## config.mk

```make
export PLATFORM = asap7
export DESIGN_NAME = fs_error_diffuser
export DESIGN_NICKNAME = d
export VERILOG_FILES = /design/src/rtl/dither_pkg.sv /design/src/rtl/fs_neighbour_addr.sv /design/src/rtl/fs_error_diffuser.sv
export SDC_FILE = /design/constraint.sdc
export NUM_CORES = 1
export LEC_CHECK = 0
export BUFFER_PORTS_ARGS = -buffer_cell BUFx2_ASAP7_75t_R
export CELL_PAD_IN_SITES_DETAIL_PLACEMENT = 1
export CELL_PAD_IN_SITES_GLOBAL_PLACEMENT = 1
export CORE_ASPECT_RATIO = 1.25
export CORE_MARGIN = 1
export CORE_UTILIZATION = 45
export CORNER = WC
export CTS_BUF_LIST = BUFx16f_ASAP7_75t_R
export DETAILED_ROUTE_END_ITERATION = 8
export PLACE_DENSITY_LB_ADDON = 0.12
export SETUP_SLACK_MARGIN = 40.0
export SLEW_MARGIN = 20
export SYNTH_ARGS = -nofsm -noshare
export SYNTH_HDL_FRONTEND = slang
export SYNTH_SLANG_ARGS = --single-unit
```

## constraint.sdc

```tcl
# times in ps, capacitances in fF
create_clock -name clk -period 1298 [get_ports clk]
set_clock_uncertainty 15 [all_clocks]
set_input_delay 64.9 -clock clk [delete_from_list [all_inputs] [get_ports clk]]
set_output_delay 64.9 -clock clk [all_outputs]
set_load 5 [all_outputs]
```

## src/rtl/dither_pkg.sv

```systemverilog
// Shared types and constants for the Floyd-Steinberg error diffuser.
// Optional build macro FS_ROUND_EN (used by fs_error_diffuser) selects
// round-half-up diffusion terms instead of floor.
package dither_pkg;

  // Diffusion neighbours in the order they are visited for each pixel.
  typedef enum logic [1:0] {
    NB_R  = 2'd0,
    NB_DL = 2'd1,
    NB_D  = 2'd2,
    NB_DR = 2'd3
  } neighbour_e;

  // Where the current pixel is in its fetch / quantise / diffuse sequence.
  typedef enum logic [1:0] {
    PH_IDLE    = 2'd0,
    PH_FETCHED = 2'd1,
    PH_DIFFUSE = 2'd2
  } phase_e;

  localparam int NB_COUNT = 4;

  // Floyd-Steinberg weights, in sixteenths.
  localparam logic [3:0] W_R  = 4'd7;
  localparam logic [3:0] W_DL = 4'd3;
  localparam logic [3:0] W_D  = 4'd5;
  localparam logic [3:0] W_DR = 4'd1;

  localparam int WEIGHT_SHIFT = 4;
  localparam int PIX_MAX      = 255;

  function automatic logic [3:0] nb_weight(input neighbour_e nb);
    case (nb)
      NB_R:    return W_R;
      NB_DL:   return W_DL;
      NB_D:    return W_D;
      default: return W_DR;
    endcase
  endfunction

endpackage

```

## src/rtl/fs_neighbour_addr.sv

```systemverilog
// Neighbour address and edge-validity decode for one diffusion target.
// Purely combinational; the image is row-major with power-of-2 dimensions.
module fs_neighbour_addr
  import dither_pkg::*;
#(
  parameter int IMAGEX           = 256,
  parameter int IMAGEY           = 256,
  parameter int IMAGE_ADDR_WIDTH = $clog2(IMAGEX * IMAGEY)
) (
  input  logic [IMAGE_ADDR_WIDTH-1:0] png_idx,
  input  neighbour_e                  nb,
  output logic [IMAGE_ADDR_WIDTH-1:0] nb_addr,
  output logic                        nb_valid
);

  localparam int AW  = IMAGE_ADDR_WIDTH;
  localparam int X_W = $clog2(IMAGEX);
  localparam int Y_W = AW - X_W;

  logic [X_W-1:0] x;
  logic [Y_W-1:0] y;
  logic           at_left;
  logic           at_right;
  logic           at_bottom;

  assign x         = png_idx[X_W-1:0];
  assign y         = png_idx[AW-1:X_W];
  assign at_left   = (x == '0);
  assign at_right  = (x == X_W'(IMAGEX - 1));
  assign at_bottom = (y == Y_W'(IMAGEY - 1));

  // Offset the pixel index toward the selected neighbour and mask off-image targets.
  always_comb begin
    // NOTE: every output gets a default first so no path can infer a latch.
    nb_addr  = png_idx;
    nb_valid = 1'b0;
    case (nb)
      NB_R: begin
        nb_addr  = png_idx + AW'(1);
        nb_valid = !at_right;
      end
      NB_DL: begin
        nb_addr  = png_idx + AW'(IMAGEX - 1);
        nb_valid = !at_bottom && !at_left;
      end
      NB_D: begin
        nb_addr  = png_idx + AW'(IMAGEX);
        nb_valid = !at_bottom;
      end
      default: begin
        nb_addr  = png_idx + AW'(IMAGEX + 1);
        nb_valid = !at_bottom && !at_right;
      end
    endcase
  end

endmodule

```

## src/rtl/fs_error_diffuser.sv

```systemverilog
// Floyd-Steinberg datapath: quantises each pixel to 0/255, writes it back
// over SRAM port A, and diffuses the signed error into up to four
// neighbours by read (port B) / modify / write (port A).
// Build option: define FS_ROUND_EN for round-half-up diffusion terms;
// default build floors them.
module fs_error_diffuser
  import dither_pkg::*;
#(
  parameter int IMAGEX           = 256,
  parameter int IMAGEY           = 256,
  parameter int IMAGE_ADDR_WIDTH = $clog2(IMAGEX * IMAGEY),
  parameter int PIX_W            = 8,
  parameter int THRESH           = 128
) (
  input  logic                        clk,
  input  logic                        rst,
  input  logic                        store_old_p,
  input  logic                        compare_and_store_n,
  input  logic [5:0]                  compute_fin,
  input  logic [IMAGE_ADDR_WIDTH-1:0] png_idx,
  output logic [IMAGE_ADDR_WIDTH-1:0] addr_a,
  output logic [PIX_W-1:0]            data_a,
  output logic                        wren_a,
  output logic [IMAGE_ADDR_WIDTH-1:0] addr_b,
  output logic                        rden_b,
  input  logic [PIX_W-1:0]            q_b,
  output logic [PIX_W:0]              err_out,
  output logic                        seq_err
);

  localparam int AW     = IMAGE_ADDR_WIDTH;
  localparam int PROD_W = PIX_W + 5;  // err (9b) * weight (<=7)
  localparam int SUM_W  = PIX_W + 3;  // pixel + term, headroom for clamping

  phase_e                  phase_q;
  phase_e                  phase_d;
  logic [PIX_W-1:0]        old_p_q;
  logic                    seq_err_q;
  logic                    load_old;

  logic [AW-1:0]           nb_addr [NB_COUNT];
  logic [NB_COUNT-1:0]     nb_valid;

  logic                    illegal;
  logic [PIX_W-1:0]        new_p;
  logic signed [PIX_W:0]   err;

  logic                    wr_slot;
  logic                    rd_slot;
  neighbour_e              wr_nb;
  neighbour_e              rd_nb;

  logic signed [PROD_W-1:0] err_ext;
  logic signed [PROD_W-1:0] w_ext;
  logic signed [PROD_W-1:0] prod;
  logic signed [PROD_W-1:0] term;
  logic signed [SUM_W-1:0]  sum;
  logic [PIX_W-1:0]         upd;

  function automatic logic [PIX_W-1:0] quantise(input logic [PIX_W-1:0] p);
    return (p >= PIX_W'(THRESH)) ? PIX_W'(PIX_MAX) : '0;
  endfunction

  for (genvar k = 0; k < NB_COUNT; k++) begin : g_nb
    fs_neighbour_addr #(
      .IMAGEX           (IMAGEX),
      .IMAGEY           (IMAGEY),
      .IMAGE_ADDR_WIDTH (IMAGE_ADDR_WIDTH)
    ) u_addr (
      .png_idx  (png_idx),
      .nb       (neighbour_e'(2'(k))),
      .nb_addr  (nb_addr[k]),
      .nb_valid (nb_valid[k])
    );
  end

  // More than one strobe in a cycle (including a non-one-hot phase) is a sequencing error.
  assign illegal = ($countones({store_old_p, compare_and_store_n, compute_fin}) > 1);

  assign new_p = quantise(q_b);

  // Error is a pure function of the latched pixel, so it follows old_p's register timing.
  assign err     = $signed({1'b0, old_p_q} - {1'b0, quantise(old_p_q)});
  assign err_out = err;
  assign seq_err = seq_err_q;

  // Decode which neighbour is written back (k-1) and which is read (k) this phase.
  always_comb begin
    wr_slot = 1'b0;
    rd_slot = 1'b0;
    wr_nb   = NB_R;
    rd_nb   = NB_R;
    for (int k = 0; k < NB_COUNT; k++) begin
      if (compute_fin[k]) begin
        rd_slot = 1'b1;
        rd_nb   = neighbour_e'(2'(k));
      end
      if (compute_fin[k+1]) begin
        wr_slot = 1'b1;
        wr_nb   = neighbour_e'(2'(k));
      end
    end
  end

  // Weighted error term added to the neighbour's read-back value, then clamped to pixel range.
  always_comb begin
    err_ext = PROD_W'(err);
    w_ext   = $signed(PROD_W'(nb_weight(wr_nb)));
    prod    = err_ext * w_ext;
`ifdef FS_ROUND_EN
    term    = (prod + PROD_W'(1 << (WEIGHT_SHIFT - 1))) >>> WEIGHT_SHIFT;
`else
    term    = prod >>> WEIGHT_SHIFT;
`endif
    sum     = SUM_W'(term) + $signed({3'b000, q_b});
    if (sum < 0) begin
      upd = '0;
    end else if (sum > SUM_W'(PIX_MAX)) begin
      upd = PIX_W'(PIX_MAX);
    end else begin
      upd = sum[PIX_W-1:0];
    end
  end

  // Phase sequencing and SRAM port control for the current strobe.
  always_comb begin
    phase_d  = phase_q;
    load_old = 1'b0;
    wren_a   = 1'b0;
    addr_a   = '0;
    data_a   = '0;
    rden_b   = 1'b0;
    addr_b   = '0;

    if (illegal) begin
      phase_d = PH_IDLE;
    end else begin
      if (store_old_p) begin
        rden_b  = 1'b1;
        addr_b  = png_idx;
        phase_d = PH_FETCHED;
      end
      if (compare_and_store_n && phase_q == PH_FETCHED) begin
        load_old = 1'b1;
        wren_a   = 1'b1;
        addr_a   = png_idx;
        data_a   = new_p;
        phase_d  = PH_DIFFUSE;
      end
      if (phase_q == PH_DIFFUSE) begin
        if (wr_slot && nb_valid[wr_nb]) begin
          wren_a = 1'b1;
          addr_a = nb_addr[wr_nb];
          data_a = upd;
        end
        if (rd_slot && nb_valid[rd_nb]) begin
          rden_b = 1'b1;
          addr_b = nb_addr[rd_nb];
        end
        if (compute_fin[5]) begin
          phase_d = PH_IDLE;
        end
      end
    end

    // A reset cycle drops whatever the strobes asked for.
    if (rst) begin
      load_old = 1'b0;
      wren_a   = 1'b0;
      addr_a   = '0;
      data_a   = '0;
      rden_b   = 1'b0;
      addr_b   = '0;
    end
  end

  // Phase, latched pixel and sticky sequencing flag.
  always_ff @(posedge clk) begin
    // NOTE: sequential state uses non-blocking assignments so all flops update together.
    if (rst) begin
      phase_q   <= PH_IDLE;
      old_p_q   <= '0;
      seq_err_q <= 1'b0;
    end else begin
      phase_q <= phase_d;
      if (load_old) begin
        old_p_q <= q_b;
      end
      if (illegal) begin
        seq_err_q <= 1'b1;
      end
    end
  end

endmodule
```

## asap7_excerpts/config.mk

```make
# Excerpt of asap7/config.mk
# A value set with ?= is a default, which the design's own settings replace.
export DONT_USE_CELLS          = *x1p*_ASAP7* *xp*_ASAP7*
export DONT_USE_CELLS          += SDF* ICG*
export IO_PLACER_H             ?= M4
export IO_PLACER_V             ?= M5
export MIN_ROUTING_LAYER       ?= M2
export MIN_CLK_ROUTING_LAYER   ?= M4
export MAX_ROUTING_LAYER       ?= M7
```

## asap7_excerpts/tech.lef

```lef
# Excerpt of asap7/lef/asap7_tech_1x_201209.lef
LAYER M2
  TYPE ROUTING ;
  DIRECTION HORIZONTAL ;
  WIDTH 0.018 ;
  PITCH 0.045 0.036 ;
END M2
LAYER M3
  TYPE ROUTING ;
  DIRECTION VERTICAL ;
  PITCH 0.036 ;
  WIDTH 0.018 ;
END M3
LAYER M4
  TYPE ROUTING ;
  DIRECTION HORIZONTAL ;
  PITCH 0.048 ;
  WIDTH 0.024 ;
END M4
LAYER M5
  TYPE ROUTING ;
  DIRECTION VERTICAL ;
  PITCH 0.048 ;
  WIDTH 0.024 ;
END M5
LAYER M6
  TYPE ROUTING ;
  DIRECTION HORIZONTAL ;
  PITCH 0.064 ;
  WIDTH 0.032 ;
END M6
LAYER M7
  TYPE ROUTING ;
  DIRECTION VERTICAL ;
  PITCH 0.064 ;
  WIDTH 0.032 ;
  TYPE ROUTING ;
  DIRECTION VERTICAL ;
END M7
# Excerpt of asap7/lef/asap7sc7p5t_28_R_1x_220121a.lef
SITE asap7sc7p5t
  CLASS CORE ;
  SIZE 0.054 BY 0.270 ;
END asap7sc7p5t
```

## asap7_excerpts/setRC.tcl

```tcl
# Excerpt of asap7/setRC.tcl
# kohm/um and fF/um, for estimates until the routed wires are extracted.
set_layer_rc -layer M2 -resistance 4.62311E-02 -capacitance 1.84542E-01
set_layer_rc -layer M3 -resistance 3.63251E-02 -capacitance 1.53955E-01
set_layer_rc -layer M4 -resistance 2.03083E-02 -capacitance 1.89434E-01
set_layer_rc -layer M5 -resistance 1.93005E-02 -capacitance 1.71593E-01
set_layer_rc -layer M6 -resistance 1.18619E-02 -capacitance 1.76146E-01
set_layer_rc -layer M7 -resistance 1.25311E-02 -capacitance 1.47030E-01
set_wire_rc -signal -resistance 3.23151E-02 -capacitance 1.73323E-01
set_wire_rc -clock -resistance 5.13971E-02 -capacitance 1.44549E-01
```

## asap7_excerpts/cells.lib

```liberty
/* Excerpt of the cell library that the flow read, with its values unchanged. It holds, for a
   selection of cell families, the type with the most instances after synthesis (run 1). Some cells
   of the worst setup path after layout (run 1) are included. Some of that path's arcs have their
   delay table, in full. All files have the units and conditions of the first. Other cells,
   attributes and tables are omitted. */
/* asap7/lib/NLDM/asap7sc7p5t_AO_RVT_SS_nldm_211120.lib.gz */
library (asap7sc7p5t_AO_RVT_SS_nldm_211120) {
  delay_model : table_lookup;
  capacitive_load_unit (1,ff);
  leakage_power_unit : "1pW";
  time_unit : "1ps";
  voltage_unit : "1V";
  nom_temperature : 100;
  nom_voltage : 0.63;
  operating_conditions (PVT_0P63V_100C) {
    process : 1;
    temperature : 100;
    voltage : 0.63;
  }
  cell (AO21x1_ASAP7_75t_R) {
    area : 0.08748;
    leakage_power () {
      value : 1595.57;
    }
    pin (Y) {
      direction : output;
      function : "(A1 * A2) + (B)";
    }
    pin (A1) {
      direction : input;
      capacitance : 0.514506;
      rise_capacitance : 0.514506;
      fall_capacitance : 0.50706;
    }
    pin (A2) {
      direction : input;
      capacitance : 0.528252;
      rise_capacitance : 0.528014;
      fall_capacitance : 0.528252;
    }
    pin (B) {
      direction : input;
      capacitance : 0.529141;
      rise_capacitance : 0.525341;
      fall_capacitance : 0.529141;
    }
  }
}
/* asap7/lib/NLDM/asap7sc7p5t_INVBUF_RVT_SS_nldm_220122.lib.gz */
library (asap7sc7p5t_INVBUF_RVT_SS_nldm_211120) {
  cell (BUFx2_ASAP7_75t_R) {
    area : 0.0729;
    leakage_power () {
      value : 1885.9;
    }
    pin (Y) {
      direction : output;
      function : "A";
    }
    pin (A) {
      direction : input;
      capacitance : 0.5065;
      rise_capacitance : 0.5065;
      fall_capacitance : 0.506375;
    }
  }
  cell (INVx1_ASAP7_75t_R) {
    area : 0.04374;
    leakage_power () {
      value : 707.158;
    }
    pin (Y) {
      direction : output;
      function : "!A";
    }
    pin (A) {
      direction : input;
      capacitance : 0.578766;
      rise_capacitance : 0.578766;
      fall_capacitance : 0.578112;
    }
  }
}
/* asap7/lib/NLDM/asap7sc7p5t_OA_RVT_SS_nldm_211120.lib.gz */
library (asap7sc7p5t_OA_RVT_SS_nldm_211120) {
  lu_table_template (delay_template_7x7_x1) {
    variable_1 : input_net_transition;
    variable_2 : total_output_net_capacitance;
  }
  cell (OA211x2_ASAP7_75t_R) {
    area : 0.11664;
    pin (Y) {
      direction : output;
      function : "(A1 * B * C) + (A2 * B * C)";
      timing () {
        related_pin : "A1";
        timing_sense : positive_unate;
        timing_type : combinational;
        cell_fall (delay_template_7x7_x1) {
          index_1 ("5, 10, 20, 40, 80, 160, 320");
          index_2 ("1.44, 2.88, 5.76, 11.52, 23.04, 46.08, 92.16");
          values ( \
            "48.7493, 54.8439, 64.547, 80.7502, 109.99, 166.318, 278.167", \
            "49.9649, 56.0692, 65.7736, 81.9416, 111.195, 167.538, 279.357", \
            "52.2261, 58.3237, 67.9616, 84.1614, 113.373, 169.702, 281.57", \
            "56.8861, 62.9885, 72.6912, 88.8438, 118.083, 174.419, 286.267", \
            "65.9658, 72.1268, 81.8807, 97.9023, 127.023, 183.384, 295.138", \
            "79.7234, 86.2773, 96.5354, 113.163, 142.785, 199.203, 310.913", \
            "99.7409, 106.917, 117.877, 135.451, 165.633, 221.99, 334.234" \
          );
        }
      }
    }
    pin (A1) {
      direction : input;
      capacitance : 0.452518;
      rise_capacitance : 0.450054;
      fall_capacitance : 0.452518;
    }
    pin (A2) {
      direction : input;
      capacitance : 0.481403;
      rise_capacitance : 0.481403;
      fall_capacitance : 0.480953;
    }
    pin (B) {
      direction : input;
      capacitance : 0.364942;
      rise_capacitance : 0.364942;
      fall_capacitance : 0.359935;
    }
    pin (C) {
      direction : input;
      capacitance : 0.375156;
      rise_capacitance : 0.375156;
      fall_capacitance : 0.368269;
    }
  }
  cell (OA21x2_ASAP7_75t_R) {
    area : 0.10206;
    leakage_power () {
      value : 2495.68;
    }
    pin (Y) {
      direction : output;
      function : "(A1 * B) + (A2 * B)";
    }
    pin (A1) {
      direction : input;
      capacitance : 0.513005;
      rise_capacitance : 0.508331;
      fall_capacitance : 0.513005;
    }
    pin (A2) {
      direction : input;
      capacitance : 0.542924;
      rise_capacitance : 0.542924;
      fall_capacitance : 0.542145;
    }
    pin (B) {
      direction : input;
      capacitance : 0.531608;
      rise_capacitance : 0.531608;
      fall_capacitance : 0.525547;
    }
  }
}
/* asap7/lib/NLDM/asap7sc7p5t_SEQ_RVT_SS_nldm_220123.lib */
library (asap7sc7p5t_SEQ_RVT_SS_nldm_220123) {
  lu_table_template (delay_template_7x7) {
    variable_1 : input_net_transition;
    variable_2 : total_output_net_capacitance;
  }
  cell (DFFHQNx1_ASAP7_75t_R) {
    area : 0.2916;
    pin (QN) {
      direction : output;
      function : "IQN";
      timing () {
        related_pin : "CLK";
        timing_sense : non_unate;
        timing_type : rising_edge;
        cell_fall (delay_template_7x7) {
          index_1 ("5, 10, 20, 40, 80, 160, 320");
          index_2 ("0.72, 1.44, 2.88, 5.76, 11.52, 23.04, 46.08");
          values ( \
            "68.9433, 77.2515, 90.3294, 109.369, 140.568, 197.644, 309.42", \
            "70.7562, 79.0601, 92.1511, 111.196, 142.39, 199.458, 311.233", \
            "74.375, 82.6789, 95.7604, 114.813, 145.952, 203.077, 314.854", \
            "81.2066, 89.5065, 102.591, 121.647, 152.842, 209.916, 321.694", \
            "91.8459, 100.137, 113.216, 132.27, 163.476, 220.554, 332.333", \
            "106.723, 115.02, 128.135, 147.19, 178.431, 235.508, 347.295", \
            "127.73, 135.986, 149.019, 168.13, 199.333, 256.593, 368.331" \
          );
        }
      }
    }
    pin (CLK) {
      direction : input;
      capacitance : 0.446638;
      rise_capacitance : 0.446567;
      fall_capacitance : 0.446638;
    }
    pin (D) {
      direction : input;
      capacitance : 0.524726;
      rise_capacitance : 0.524726;
      fall_capacitance : 0.518657;
    }
    ff (IQN,IQNN) {
      clocked_on : "CLK";
      next_state : "!D";
    }
  }
}
```

* Use of the excerpt's cells after synthesis (run 1)
Cells by type:
- AO21x1 | number 58, total area 5.074 um^2
- BUFx2 | number 57, total area 4.155 um^2
- INVx1 | number 49, total area 2.143 um^2
- OA21x2 | number 43, total area 4.389 um^2
- OA211x2 | number 22, total area 2.566 um^2
- DFFHQNx1 | number 11, total area 3.208 um^2
- other types (39) | number 384, total area 44.556 um^2
- all cells | number 624, total area 66.091 um^2

* Worst setup path after layout (run 1), arc by arc
Extracted parasitics: loads include the wires, and delays are computed at the effective capacitance, not at the whole load.
Launch: path type reg-to-output, launch clock arrival 48.8 ps
Arc by arc:
- DFFHQNx1 | timing arc CLK -> QN, edges rise -> fall, input wire delay 0.0 ps, slew at the input 11.8 ps, fanout 6, load 3.70 fF, cell delay 98.1 ps, arrival at the output 146.9 ps
- OR3x2 | timing arc C -> Y, edges fall -> fall, input wire delay 0.3 ps, slew at the input 64.1 ps, fanout 4, load 3.17 fF, cell delay 72.4 ps, arrival at the output 219.6 ps
- XOR2x2 | timing arc A -> Y, edges fall -> rise, input wire delay 0.3 ps, slew at the input 32.9 ps, fanout 5, load 3.54 fF, cell delay 64.6 ps, arrival at the output 284.6 ps
- NAND2x1 | timing arc A -> Y, edges rise -> fall, input wire delay 0.5 ps, slew at the input 34.9 ps, fanout 2, load 1.33 fF, cell delay 20.7 ps, arrival at the output 305.7 ps
- OR3x1 | timing arc C -> Y, edges fall -> fall, input wire delay 0.1 ps, slew at the input 27.4 ps, fanout 1, load 0.65 fF, cell delay 47.1 ps, arrival at the output 352.9 ps
- AO21x1 | timing arc A1 -> Y, edges fall -> fall, input wire delay 0.1 ps, slew at the input 17.9 ps, fanout 1, load 0.64 fF, cell delay 32.8 ps, arrival at the output 385.8 ps
- OA21x2 | timing arc B -> Y, edges fall -> fall, input wire delay 0.0 ps, slew at the input 14.3 ps, fanout 1, load 0.96 fF, cell delay 26.7 ps, arrival at the output 412.6 ps
- XNOR2x2 | timing arc B -> Y, edges fall -> fall, input wire delay 0.1 ps, slew at the input 15.1 ps, fanout 1, load 1.92 fF, cell delay 44.1 ps, arrival at the output 456.7 ps
- FAx1 | timing arc B -> CON, edges fall -> rise, input wire delay 0.1 ps, slew at the input 21.5 ps, fanout 1, load 0.73 fF, cell delay 35.9 ps, arrival at the output 492.7 ps
- INVx1 | timing arc A -> Y, edges rise -> fall, input wire delay 0.1 ps, slew at the input 54.4 ps, fanout 2, load 2.00 fF, cell delay 30.3 ps, arrival at the output 523.1 ps
- FAx1 | timing arc CI -> CON, edges fall -> rise, input wire delay 0.1 ps, slew at the input 33.5 ps, fanout 2, load 2.19 fF, cell delay 55.3 ps, arrival at the output 578.6 ps
- FAx1 | timing arc CI -> SN, edges rise -> fall, input wire delay 0.1 ps, slew at the input 94.3 ps, fanout 1, load 0.61 fF, cell delay 76.3 ps, arrival at the output 654.9 ps
- INVx1 | timing arc A -> Y, edges fall -> rise, input wire delay 0.0 ps, slew at the input 49.1 ps, fanout 1, load 1.87 fF, cell delay 32.1 ps, arrival at the output 687.1 ps
- FAx1 | timing arc B -> CON, edges rise -> fall, input wire delay 0.1 ps, slew at the input 39.6 ps, fanout 5, load 4.01 fF, cell delay 63.0 ps, arrival at the output 750.2 ps
- FAx1 | timing arc CI -> CON, edges fall -> rise, input wire delay 0.2 ps, slew at the input 94.4 ps, fanout 2, load 2.18 fF, cell delay 73.3 ps, arrival at the output 823.8 ps
- INVx1 | timing arc A -> Y, edges rise -> fall, input wire delay 0.1 ps, slew at the input 104.2 ps, fanout 1, load 1.15 fF, cell delay 32.1 ps, arrival at the output 856.0 ps
- MAJx2 | timing arc B -> Y, edges fall -> fall, input wire delay 0.1 ps, slew at the input 34.8 ps, fanout 3, load 2.16 fF, cell delay 54.6 ps, arrival at the output 910.6 ps
- OA211x2 | timing arc A1 -> Y, edges fall -> fall, input wire delay 0.3 ps, slew at the input 23.0 ps, fanout 9, load 6.41 fF, cell delay 70.3 ps, arrival at the output 981.2 ps
- AO32x1 | timing arc A1 -> Y, edges fall -> fall, input wire delay 0.3 ps, slew at the input 49.9 ps, fanout 1, load 0.60 fF, cell delay 49.8 ps, arrival at the output 1031.4 ps
- OR3x1 | timing arc C -> Y, edges fall -> fall, input wire delay 0.0 ps, slew at the input 18.0 ps, fanout 1, load 0.84 fF, cell delay 46.7 ps, arrival at the output 1078.1 ps
- BUFx2 | timing arc A -> Y, edges fall -> fall, input wire delay 0.1 ps, slew at the input 19.8 ps, fanout 1, load 5.16 fF, cell delay 43.5 ps, arrival at the output 1121.7 ps
At the end point: arrival 1122.3 ps, required time 1218.1 ps, setup slack 95.8 ps

==> results.txt, run 1 <==
mapped cell area: 66.1 µm²
TNS Setup: 0 ps
drt initial violations: 169
number of top-level pins: 86
Pre-antenna DRT Iters: 6
Crit Path Max Fanout: 9
total core area: 143 µm²
synth top area cells: XNOR2x2 8.0%, AO21x1 7.7%, OA21x2 6.6%
RSZ-0062 raised after global routing: false
fin. max-slew vios: 0
# placed instances: 753
# setup viols final: 0
Fmax: 832 MHz
CTS tree: built
synth unique cells: 45
largest net degree at the start of global routing: 24
DRC viols: 0
clock root buffer master: BUFx16f
Worst path most repeated cell: FAx1
Period Utilization, post-route: 92.6%
Pint: 0.0000298 W
Psw: 0.0000141 W
WHS: 34.4 ps
gr ovfl total: 0
clock slew at reported path FFs: 12 ps
largest family of logic cells by synthesized area: compound AO/OA/AOI/OAI gates
Yosys top cell area share: 8.01%
antenna viol nets, final: 0
Main synth FF type: DFFHQNx1
initial core utilization: 46.3%
Hold Violations, Final: 0
GPL Wtd Cong: 0.570
XOR/XNOR Fraction of Synth Area: 12.9%
Area Overhead vs Synth: 10.6%
GRT Total Usage: 10.7%
via count: 6006
most frequent cell after synthesis: AO21x1
fin cells: 775
HPWL after detailed placement: 1400 µm
post-DR wirelength/cell: 2.36 µm
register area share after synthesis: 4.85%
Die H: 15.5 µm
H-tree levels: 1
startpoint types: register
Die Span X: 12.8 µm
post-synthesis adder-cell area fraction: 2.96%
Post-Route WL: 1830 µm
Clock Power Share: 36.5%
worst setup path class: register to primary output
synthesized instance count: 624
Worst-Skew Late Latency: 49 ps
die footprint: 200 µm²
number of vias per cell: 7.75
CP Capture Type: primary output
Syn Area/Cell: 0.106 µm²
cts hold-fix bufs: 0
outcome: finished, final reports clean
Ant. Diodes: 0
PwrDens: 615 nW/µm²
share of cells above drive strength 1: 45.6%
HP Class: primary input to register
fin crit period: 1202 ps
Worst slew margin: 27.1%
Arr. time, crit path: 1122 ps
Mapped Nets: 665
vias in the first global route: 5873
leak pwr: 1020 nW
nets: 719
worst-margin pin slew: 233 ps
Max rail drop VDD: 0.582 mV
switching share of power: 31.4%
reg-to-reg setup timing slack: 799 ps
Port-buffer cells: 85
Compound-Gate Fraction of Synth Area: 39.0%
Max Root-Sink Buffers: 2
Max-Cap Viols: 0
worst path cell trace: OR3x2, XOR2x2, NAND2x1, OR3x1, AO21x1, OA21x2, XNOR2x2, FAx1, INVx1, FAx1, FAx1, INVx1, FAx1, FAx1, INVx1, MAJx2, OA211x2, AO32x1, OR3x1, BUFx2
TritonCTS buffer count: 3
first-pass GRT wire length: 2830 µm
slowest cell on the critical path: DFFHQNx1
Rows: 49
worst stage delay on the critical path: 98 ps
Post-synth top cells: 58 x AO21x1, 57 x BUFx2, 49 x INVx1
Flop pwr share: 18.0%
#FFs+latches synth: 11
Post-synth ARST share: 0%
Comb pwr share: 45.5%
clk sinks: 11
simple-gate area share of the yosys netlist: 28.7%
Warnings, synthesis: 1
cell accounting for the most synthesized area: XNOR2x2
CP required: 1218 ps
## layer usage
metal | GRT usage, % | wire (µm)
M2 | 21.1 | 628
M3 | 26.0 | 1040
M4 | 1.30 | 109
M5 | 1.95 | 48
M6 | 0 | 0
M7 | 0 | 0
## cells in the final DEF, fill, tap and decap left out, types with 2 or more instances in the layout
| master | synthesis | final |
|---|---|---|
| AND3x1 | 42 | 42 |
| AND2x2 | 34 | 33 |
| DFFHQNx1 | 11 | 11 |
| AOI22x1 | 6 | 6 |
| BUFx2 | 57 | 115 |
| AO21x1 | 58 | 58 |
| MAJx2 | 4 | 4 |
| AND4x1 | 6 | 6 |
| AO221x1 | 7 | 7 |
| AND2x4 | 1 | 2 |
| NAND2x2 | 3 | 3 |
| XNOR2x2 | 33 | 33 |
| AO211x2 | 3 | 3 |
| AOI21x1 | 5 | 5 |
| NAND3x1 | 3 | 3 |
| NOR2x1 | 10 | 10 |
| OA22x2 | 5 | 5 |
| OA21x2 | 43 | 43 |
| OR2x2 | 16 | 16 |
| BUFx16f | 0 | 3 |
| FAx1 | 7 | 7 |
| OA211x2 | 22 | 22 |
| OR4x1 | 7 | 7 |
| OAI21x1 | 14 | 14 |
| AO32x1 | 20 | 20 |
| AOI211x1 | 2 | 2 |
| OR3x1 | 43 | 42 |
| NOR3x1 | 2 | 2 |
| OR5x1 | 3 | 3 |
| INVx1 | 49 | 50 |
| OAI22x1 | 8 | 8 |
| INVx3 | 2 | 3 |
| NAND2x1 | 34 | 34 |
| AO22x1 | 28 | 28 |
| XOR2x2 | 19 | 19 |
| OR3x2 | 1 | 2 |
## repair_timing
item,4_1_cts,5_1_grt
gates resized for setup,1,2
setup buffers,10,8
cloned,0,0
pin swaps,4,11
endpoints found under the setup margin,2,8
## critical path, delay by kind of cell (launching register included)
family | cells | cell delay (ps)
buf+inv | 4 | 138
xor+xnor | 2 | 109
simple gates | 4 | 187
flops | 1 | 98
compound gates | 4 | 180
fa+ha+maj | 6 | 358
## kinds of logic (layout without fill, tap and decap cells)
logic type | Yosys count | in the layout
buf+inv | 119 | 172
fa+ha+maj | 11 | 11
flops | 11 | 11
compound gates | 224 | 224
xor+xnor | 53 | 53
simple gates | 206 | 206
## path summary, 6_finish.rpt
check,from,to,depth (start not counted)
setup / recovery,old_p_q[7],data_a[7],20
hold / removal,compute_fin[5],phase_q[1],2
setup reg to reg,phase_q[1],old_p_q[7],6
hold reg to reg,seq_err,seq_err,2
## per-stage QoR
step	utilization [%]	setup slack (ps)	cell area [µm²]	power, W
finish	51.2	95.8	73.1	0.0000450
global placement	49.5	93.1	70.7	0.0000283
CTS	50.7	40.4	72.4	0.0000449
global route	51.2	42.1	73.1	0.0000461
floorplan	-	123	66.1	0.0000252
detailed placement	49.5	75.1	70.7	0.0000285
## registers in the layout (all words and copies together) (netlist names)
signal   cells
seq_err      1
old_p_q      8
phase_q      2
## power groups by stage
stage	Clock (W)	Sequential, W	Combinational [W]
2_1_floorplan	0	0.00000825	0.0000170
3_3_place_gp	0	0.00000826	0.0000200
3_5_place_dp	0	0.00000826	0.0000203
4_1_cts	0.0000165	0.00000809	0.0000204
5_1_grt	0.0000167	0.00000809	0.0000213
6_report	0.0000164	0.00000809	0.0000205
## cell type report
type	count	area, µm²
Multi-Input combinational cell	494	55.2
Fill cell	1128	69.8
Tap cell	98	2.86
Inverter	53	2.42
Sequential cell	11	3.21
Clock buffer	3	0.962
Clock inverter	1	0.0437
Timing Repair Buffer	115	8.38
Power figures use the tool's default switching activity.
==> run 2: changes to the inputs <==
--- a/config.mk
+++ b/config.mk
@@ -5,15 +5,14 @@
 export SDC_FILE = /design/constraint.sdc
 export NUM_CORES = 1
 export LEC_CHECK = 0
-export BUFFER_PORTS_ARGS = -buffer_cell BUFx2_ASAP7_75t_R
 export CELL_PAD_IN_SITES_DETAIL_PLACEMENT = 1
 export CELL_PAD_IN_SITES_GLOBAL_PLACEMENT = 1
-export CORE_ASPECT_RATIO = 1.25
 export CORE_MARGIN = 1
-export CORE_UTILIZATION = 45
+export CORE_UTILIZATION = 49
 export CORNER = WC
 export CTS_BUF_LIST = BUFx16f_ASAP7_75t_R
 export DETAILED_ROUTE_END_ITERATION = 8
+export DONT_BUFFER_PORTS = 1
 export PLACE_DENSITY_LB_ADDON = 0.12
 export SETUP_SLACK_MARGIN = 40.0
 export SLEW_MARGIN = 20
==> run 2 against run 1 <==
Against the previous run:
- final cell count shrank 14%
- maximum frequency shrank 1.8%
- routed wire length fell by 5.1%
- largest cell class unchanged
- largest power group is now clock
==> results.txt, run 2 (synthesized netlist as in run 1, its figures left out) <==
outcome: finished, final reports clean
# setup viols final: 0 (unchanged)
Port-buffer cells: 0 (-100%)
Area Overhead vs Synth: -0.176%
worst path cell trace: OR3x2, XOR2x2, NAND2x1, OR3x1, AO21x1, OA21x2, XNOR2x2, FAx1, INVx1, FAx1, FAx1, INVx1, FAx1, FAx1, INVx1, MAJx2, OA211x2, OA211x2, OR3x2
fin. max-slew vios: 0 (unchanged)
RSZ-0062 raised after global routing: true
Max-Cap Viols: 0 (unchanged)
cts hold-fix bufs: 0 (unchanged)
Layout fillers: 997 (-12%)
H-tree levels: 1 (unchanged)
Pre-antenna DRT Iters: 4 (-2)
Setup WS pre-CTS: 59.5 ps (-15.6 ps)
fin area: 66.0 µm² (-9.8%)
Worst slew margin: 28.6% (+1.5 points)
Largest delay share family, worst path: adder cells
WHS: 2.70 ps (-31.7 ps)
die footprint: 185 µm² (-7.2%)
startpoint types: register
Psw: 0.0000104 W (-26%)
TNS Setup: 0 ps (unchanged)
Die Span X: 13.6 µm (+6.0%)
clock slew at reported path FFs: 12 ps (about the same)
fin crit period: 1224 ps (+21.9 ps)
DRC viols: 0 (unchanged)
CP Capture Type: primary output
Rows: 42 (-14%)
worst setup path class: register to primary output
worst path bufs/invs: 3 (-1)
Crit Path Max Fanout: 7 (-2)
Period Utilization, post-route: 94.3% (+1.7 points)
worst-margin pin slew: 229 ps (-4.84 ps)
Pint: 0.0000286 W (-4.1%)
commonest non-fill, non-tap cell in the layout: AO21x1
antenna viol nets, final: 0 (unchanged)
post-DR wirelength/cell: 2.61 µm (+11%)
CTS tree: built
Worst-Skew Late Latency: 49 ps (about the same)
Max Root-Sink Buffers: 2 (unchanged)
most frequent cells in the layout: 52 x AO21x1, 48 x INVx1, 43 x OA21x2, 42 x AND3x1, 41 x OR3x1
total core area: 131 µm² (-8.3%)
via count: 5667 (-5.6%)
largest net degree at the start of global routing: 31 (+29%)
number of vias per cell: 8.52 (+10%)
initial core utilization: 50.4% (+4.2 points)
Clock Power Share: 41.7% (+5.2 points)
first-pass GRT wire length: 2740 µm (-3.2%)
max reg flops: 8 (unchanged)
placed instance area: 63.6 µm² (-10%)
gr ovfl total: 0 (unchanged)
Flop pwr share: 20.3% (+2.3 points)
number of top-level pins: 86 (unchanged)
setup ws final: 74.0 ps (-21.9 ps)
Comb pwr share: 38.1% (-7.4 points)
switching share of power: 26.1% (-5.3 points)
PwrDens: 605 nW/µm² (-1.7%)
drt initial violations: 158 (-6.5%)
largest register by flop count: old_p_q
TritonCTS buffer count: 3 (unchanged)
HP Class: primary input to register
Max rail drop VDD: 0.544 mV (-6.5%)
Die H: 13.6 µm (-12%)
fin cells: 665 (-14%)
worst stage delay on the critical path: 97 ps (about the same)
nets: 623 (-13%)
Fmax: 817 MHz (-1.8%)
Hold Violations, Final: 0 (unchanged)
HPWL after detailed placement: 1280 µm (-8.5%)
slowest cell on the critical path: DFFHQNx1
# placed instances: 647 (-14%)
clock root buffer master: BUFx16f
GPL Wtd Cong: 0.519 (-8.9%)
leak pwr: 878 nW (-14%)
Arr. time, crit path: 1144 ps (+22 ps)
Post-Route WL: 1740 µm (-5.1%)
clk sinks: 11 (unchanged)
vias in the first global route: 5362 (-8.7%)
Worst path most repeated cell: FAx1
CP required: 1218 ps (about the same)
GRT Total Usage: 11.4% (+0.71 points)
Ant. Diodes: 0 (unchanged)
share of cells above drive strength 1: 38.4% (-7.3 points)
-- run 2: area by class of cell --
type	instances	area, µm²	area share, %
timing repair buffer	19	1.46	2.21
sequential	11	3.21	4.86
multi-input combinational	494	55.4	84.0
inverter	53	2.43	3.69
clock inverter	1	0.0583	0.0884
clock buffer	3	0.962	1.46
tap	84	2.45	3.71
-- run 2: worst paths after layout --
| path | depth (start not counted) | end | startpoint | slack, ps |
|---|---|---|---|---|
| min reg2reg | 2 | phase_q[1] | phase_q[1] | 102 |
| min | 1 | phase_q[1] | compute_fin[5] | 3 |
| max reg2reg | 6 | old_p_q[7] | phase_q[1] | 806 |
| max | 19 | data_a[7] | old_p_q[1] | 74 |
-- run 2: metrics by stage --
| stage | util (%) | total power, W |
|---|---|---|
| 5_1_grt | 50.3 | 0.0000411 |
| 2_1_floorplan | - | 0.0000252 |
| 4_1_cts | 49.7 | 0.0000399 |
| 6_report | 50.3 | 0.0000399 |
| 3_5_place_dp | 48.5 | 0.0000233 |
| 3_3_place_gp | 48.5 | 0.0000231 |
-- run 2: worst reg2reg max path, stage delays in order (launching register included) --
cell and delay [ps]:
DFFHQNx1 84, INVx1 25, OR3x1 59, NOR2x1 83, BUFx2 96, AND2x2 68, OA21x2 43
-- run 2: timing repair --
item,CTS,global route
pin swaps,6,8
setup buffers,5,9
endpoints found under the setup margin,8,8
gates resized for setup,1,9
-- run 2: power by group through the flow --
stage / clock network [W] / registers (W) / logic (W)
finish: 0.0000166 / 0.00000809 / 0.0000152
floorplan: 0 / 0.00000825 / 0.0000170
detailed placement: 0 / 0.00000826 / 0.0000151
global placement: 0 / 0.00000826 / 0.0000148
CTS: 0.0000166 / 0.00000809 / 0.0000151
global route: 0.0000172 / 0.00000809 / 0.0000158
-- run 2: routing by layer --
| metal | vias to the layer above | routed length [µm] | GRT usage (%) |
|---|---|---|---|
| M5 | 0 | 50 | 1.65 |
| M2 | 3145 | 598 | 23.6 |
| M7 | - | 0 | 0 |
| M3 | 330 | 927 | 26.1 |
| M1 | 2140 | - | - |
| M4 | 52 | 160 | 3.02 |
| M6 | 0 | 0 | 0 |
==> run 3: changes to the inputs <==
--- a/config.mk
+++ b/config.mk
@@ -13,6 +13,7 @@
 export CTS_BUF_LIST = BUFx16f_ASAP7_75t_R
 export DETAILED_ROUTE_END_ITERATION = 8
 export DONT_BUFFER_PORTS = 1
+export GPL_TIMING_DRIVEN = 0
 export PLACE_DENSITY_LB_ADDON = 0.12
 export SETUP_SLACK_MARGIN = 40.0
 export SLEW_MARGIN = 20
==> run 3 against run 2 <==
Against the previous run:
- setup slack improved by 2.1 ps
- clock-buffer cell count unchanged
- core utilization increased by 4.1 points
- register-to-register slack improved by 92 ps
- sequential share of layout area decreased by 0.37 points
- sequential power about the same
- critical path depth increased by 1
- clock power about the same
- total power increased by 10%
- final area increased by 8.2%
- via count increased by 7.1%
- routed wire length increased by 9.3%
==> results.txt, run 3 (synthesized netlist as in run 1, its figures left out) <==
Arr. time, crit path: 1142 ps (-2 ps)
number of vias per cell: 8.28 (-2.9%)
clk sinks: 11 (unchanged)
outcome: finished, final reports clean
R2R Path End: old_p_q[7]
most frequent cells in the layout: 73 x BUFx2, 58 x AO21x1, 49 x INVx1, 43 x OA21x2, 42 x AND3x1
number of top-level pins: 86 (unchanged)
total core area: 131 µm² (unchanged)
Ant. Diodes: 0 (unchanged)
die footprint: 185 µm² (unchanged)
clock slew at reported path FFs: 12 ps (about the same)
share of cells above drive strength 1: 43.6% (+5.2 points)
post-DR wirelength/cell: 2.59 µm (-0.82%)
TritonCTS buffer count: 3 (unchanged)
cts hold-fix bufs: 0 (unchanged)
antenna viol nets, final: 0 (unchanged)
Port-buffer cells: 0 (unchanged)
PwrDens: 615 nW/µm² (+1.7%)
startpoint types: register
CTS tree: built
leak pwr: 1010 nW (+15%)
Max-Cap Viols: 0 (unchanged)
reg-to-reg setup timing slack: 898 ps (+92 ps)
HPWL after detailed placement: 1440 µm (+13%)
via count: 6068 (+7.1%)
M2 wire length: 635 µm (+6.2%)
initial core utilization: 50.4% (unchanged)
Post-Route WL: 1900 µm (+9.3%)
Worst slew margin: 57.5% (+29 points)
WL M4: 168 µm (+5.0%)
fin. max-slew vios: 0 (unchanged)
HP Class: primary input to register
Hold Violations, Final: 0 (unchanged)
first-pass GRT wire length: 2860 µm (+4.4%)
worst-margin pin slew: 136 ps (-92.6 ps)
fin crit period: 1222 ps (-2.07 ps)
drt initial violations: 192 (+22%)
Die Span X: 13.6 µm (unchanged)
TNS Setup: 0 ps (unchanged)
clock root buffer master: BUFx16f
GPL Wtd Cong: 0.536 (+3.1%)
Period Utilization, post-route: 94.1% (-0.16 points)
gr ovfl total: 0 (unchanged)
RSZ-0062 raised after global routing: false
vias in the first global route: 5667 (+5.7%)
worst setup path class: register to primary output
CP Capture Type: primary output
CP required: 1218 ps (about the same)
largest register by flop count: old_p_q
Crit Path Max Fanout: 9 (+2)
Pre-antenna DRT Iters: 4 (unchanged)
Worst-Skew Late Latency: 48 ps (about the same)
# setup viols final: 0 (unchanged)
Fmax: 818 MHz (+0.17%)
Max rail drop VDD: 0.516 mV (-5.2%)
max reg flops: 8 (unchanged)
reg2reg start: phase_q[1]
Tot Pwr: 0.0000439 W (+10%)
Area Overhead vs Synth: 8.05%
largest net degree at the start of global routing: 12 (-61%)
M3 Wirelength: 1030 µm (+11%)
Die H: 13.6 µm (unchanged)
DRC viols: 0 (unchanged)
WHS Path Cells: 1 (unchanged)
worst hold start: compute_fin[5]
nets: 691 (+11%)
Rows: 42 (unchanged)
Reg2Reg Depth: 6 (unchanged)
H-tree levels: 1 (unchanged)
GRT Total Usage: 12.1% (+0.68 points)
WHS: 5.01 ps (+2.31 ps)
commonest non-fill, non-tap cell in the layout: BUFx2
Hold EP: phase_q[1]
Max Root-Sink Buffers: 2 (unchanged)
[run 3: through the flow]
stage | worst slack, ps | cells | area, µm² | util (%)
after global placement | 43.9 | 708 | 68.5 | 52.3
final | 76.0 | 733 | 71.4 | 54.5
after floorplan | 123 | 624 | 66.1 | -
after CTS | 46.9 | 719 | 70.1 | 53.5
after global routing | 36.7 | 733 | 71.4 | 54.5
after detailed placement | 29.5 | 708 | 68.5 | 52.3
[run 3: worst max path at each step]
stage	start	endpoint	slack [ps]	cells after the start
finish	old_p_q[7]	data_a[7]	76	20
CTS	old_p_q[7]	data_a[7]	47	22
global route	old_p_q[7]	data_a[7]	37	21
detailed placement	old_p_q[0]	data_a[7]	29	20
global placement	compute_fin[2]	data_a[7]	44	22
floorplan	old_p_q[0]	data_a[7]	123	20
[run 3: where the power goes]
group          switching [W]  internal, W
logic             0.00000938   0.00000898
clock network     0.00000387    0.0000126
registers       0.0000000186   0.00000804
[run 3: final cells by class]
class / count / area (µm²)
Clock inverter: 1 / 0.0583
Inverter: 53 / 2.42
Multi-Input combinational cell: 494 / 55.3
Clock buffer: 3 / 0.962
Fill cell: 1042 / 59.6
Buffer: 66 / 5.44
Sequential cell: 11 / 3.21
Timing Repair Buffer: 21 / 1.57
Tap cell: 84 / 2.45
[run 3: layer usage]
layer / global-route usage, % / share of wire, % / vias to the layer above
M1: - / - / 2277
M2: 24.5 / 33 / 3376
M3: 28.5 / 54 / 341
M4: 2.21 / 8.8 / 74
M5: 2.38 / 3.5 / 0
M6: 0 / 0 / 0
M7: 0 / 0 / -
[run 3: repair_timing]
item	4_1_cts	5_1_grt
pin swaps	7	20
setup buffers	7	14
endpoints found under the setup margin	8	1
gates cloned	0	0
gates resized for setup	3	6
[run 3: worst max-delay path: stages, from the launching register on]
cell,delay (ps)
DFFHQNx1,78
BUFx6f,37
OR3x2,57
XOR2x2,87
AND2x4,45
XNOR2x2,58
XNOR2x2,44
AND2x4,32
FAx1,34
INVx1,31
FAx1,57
FAx1,79
INVx1,36
FAx1,48
FAx1,68
INVx1,32
MAJx2,54
OA211x2,52
BUFx6f,33
OA211x2,55
OR3x2,70
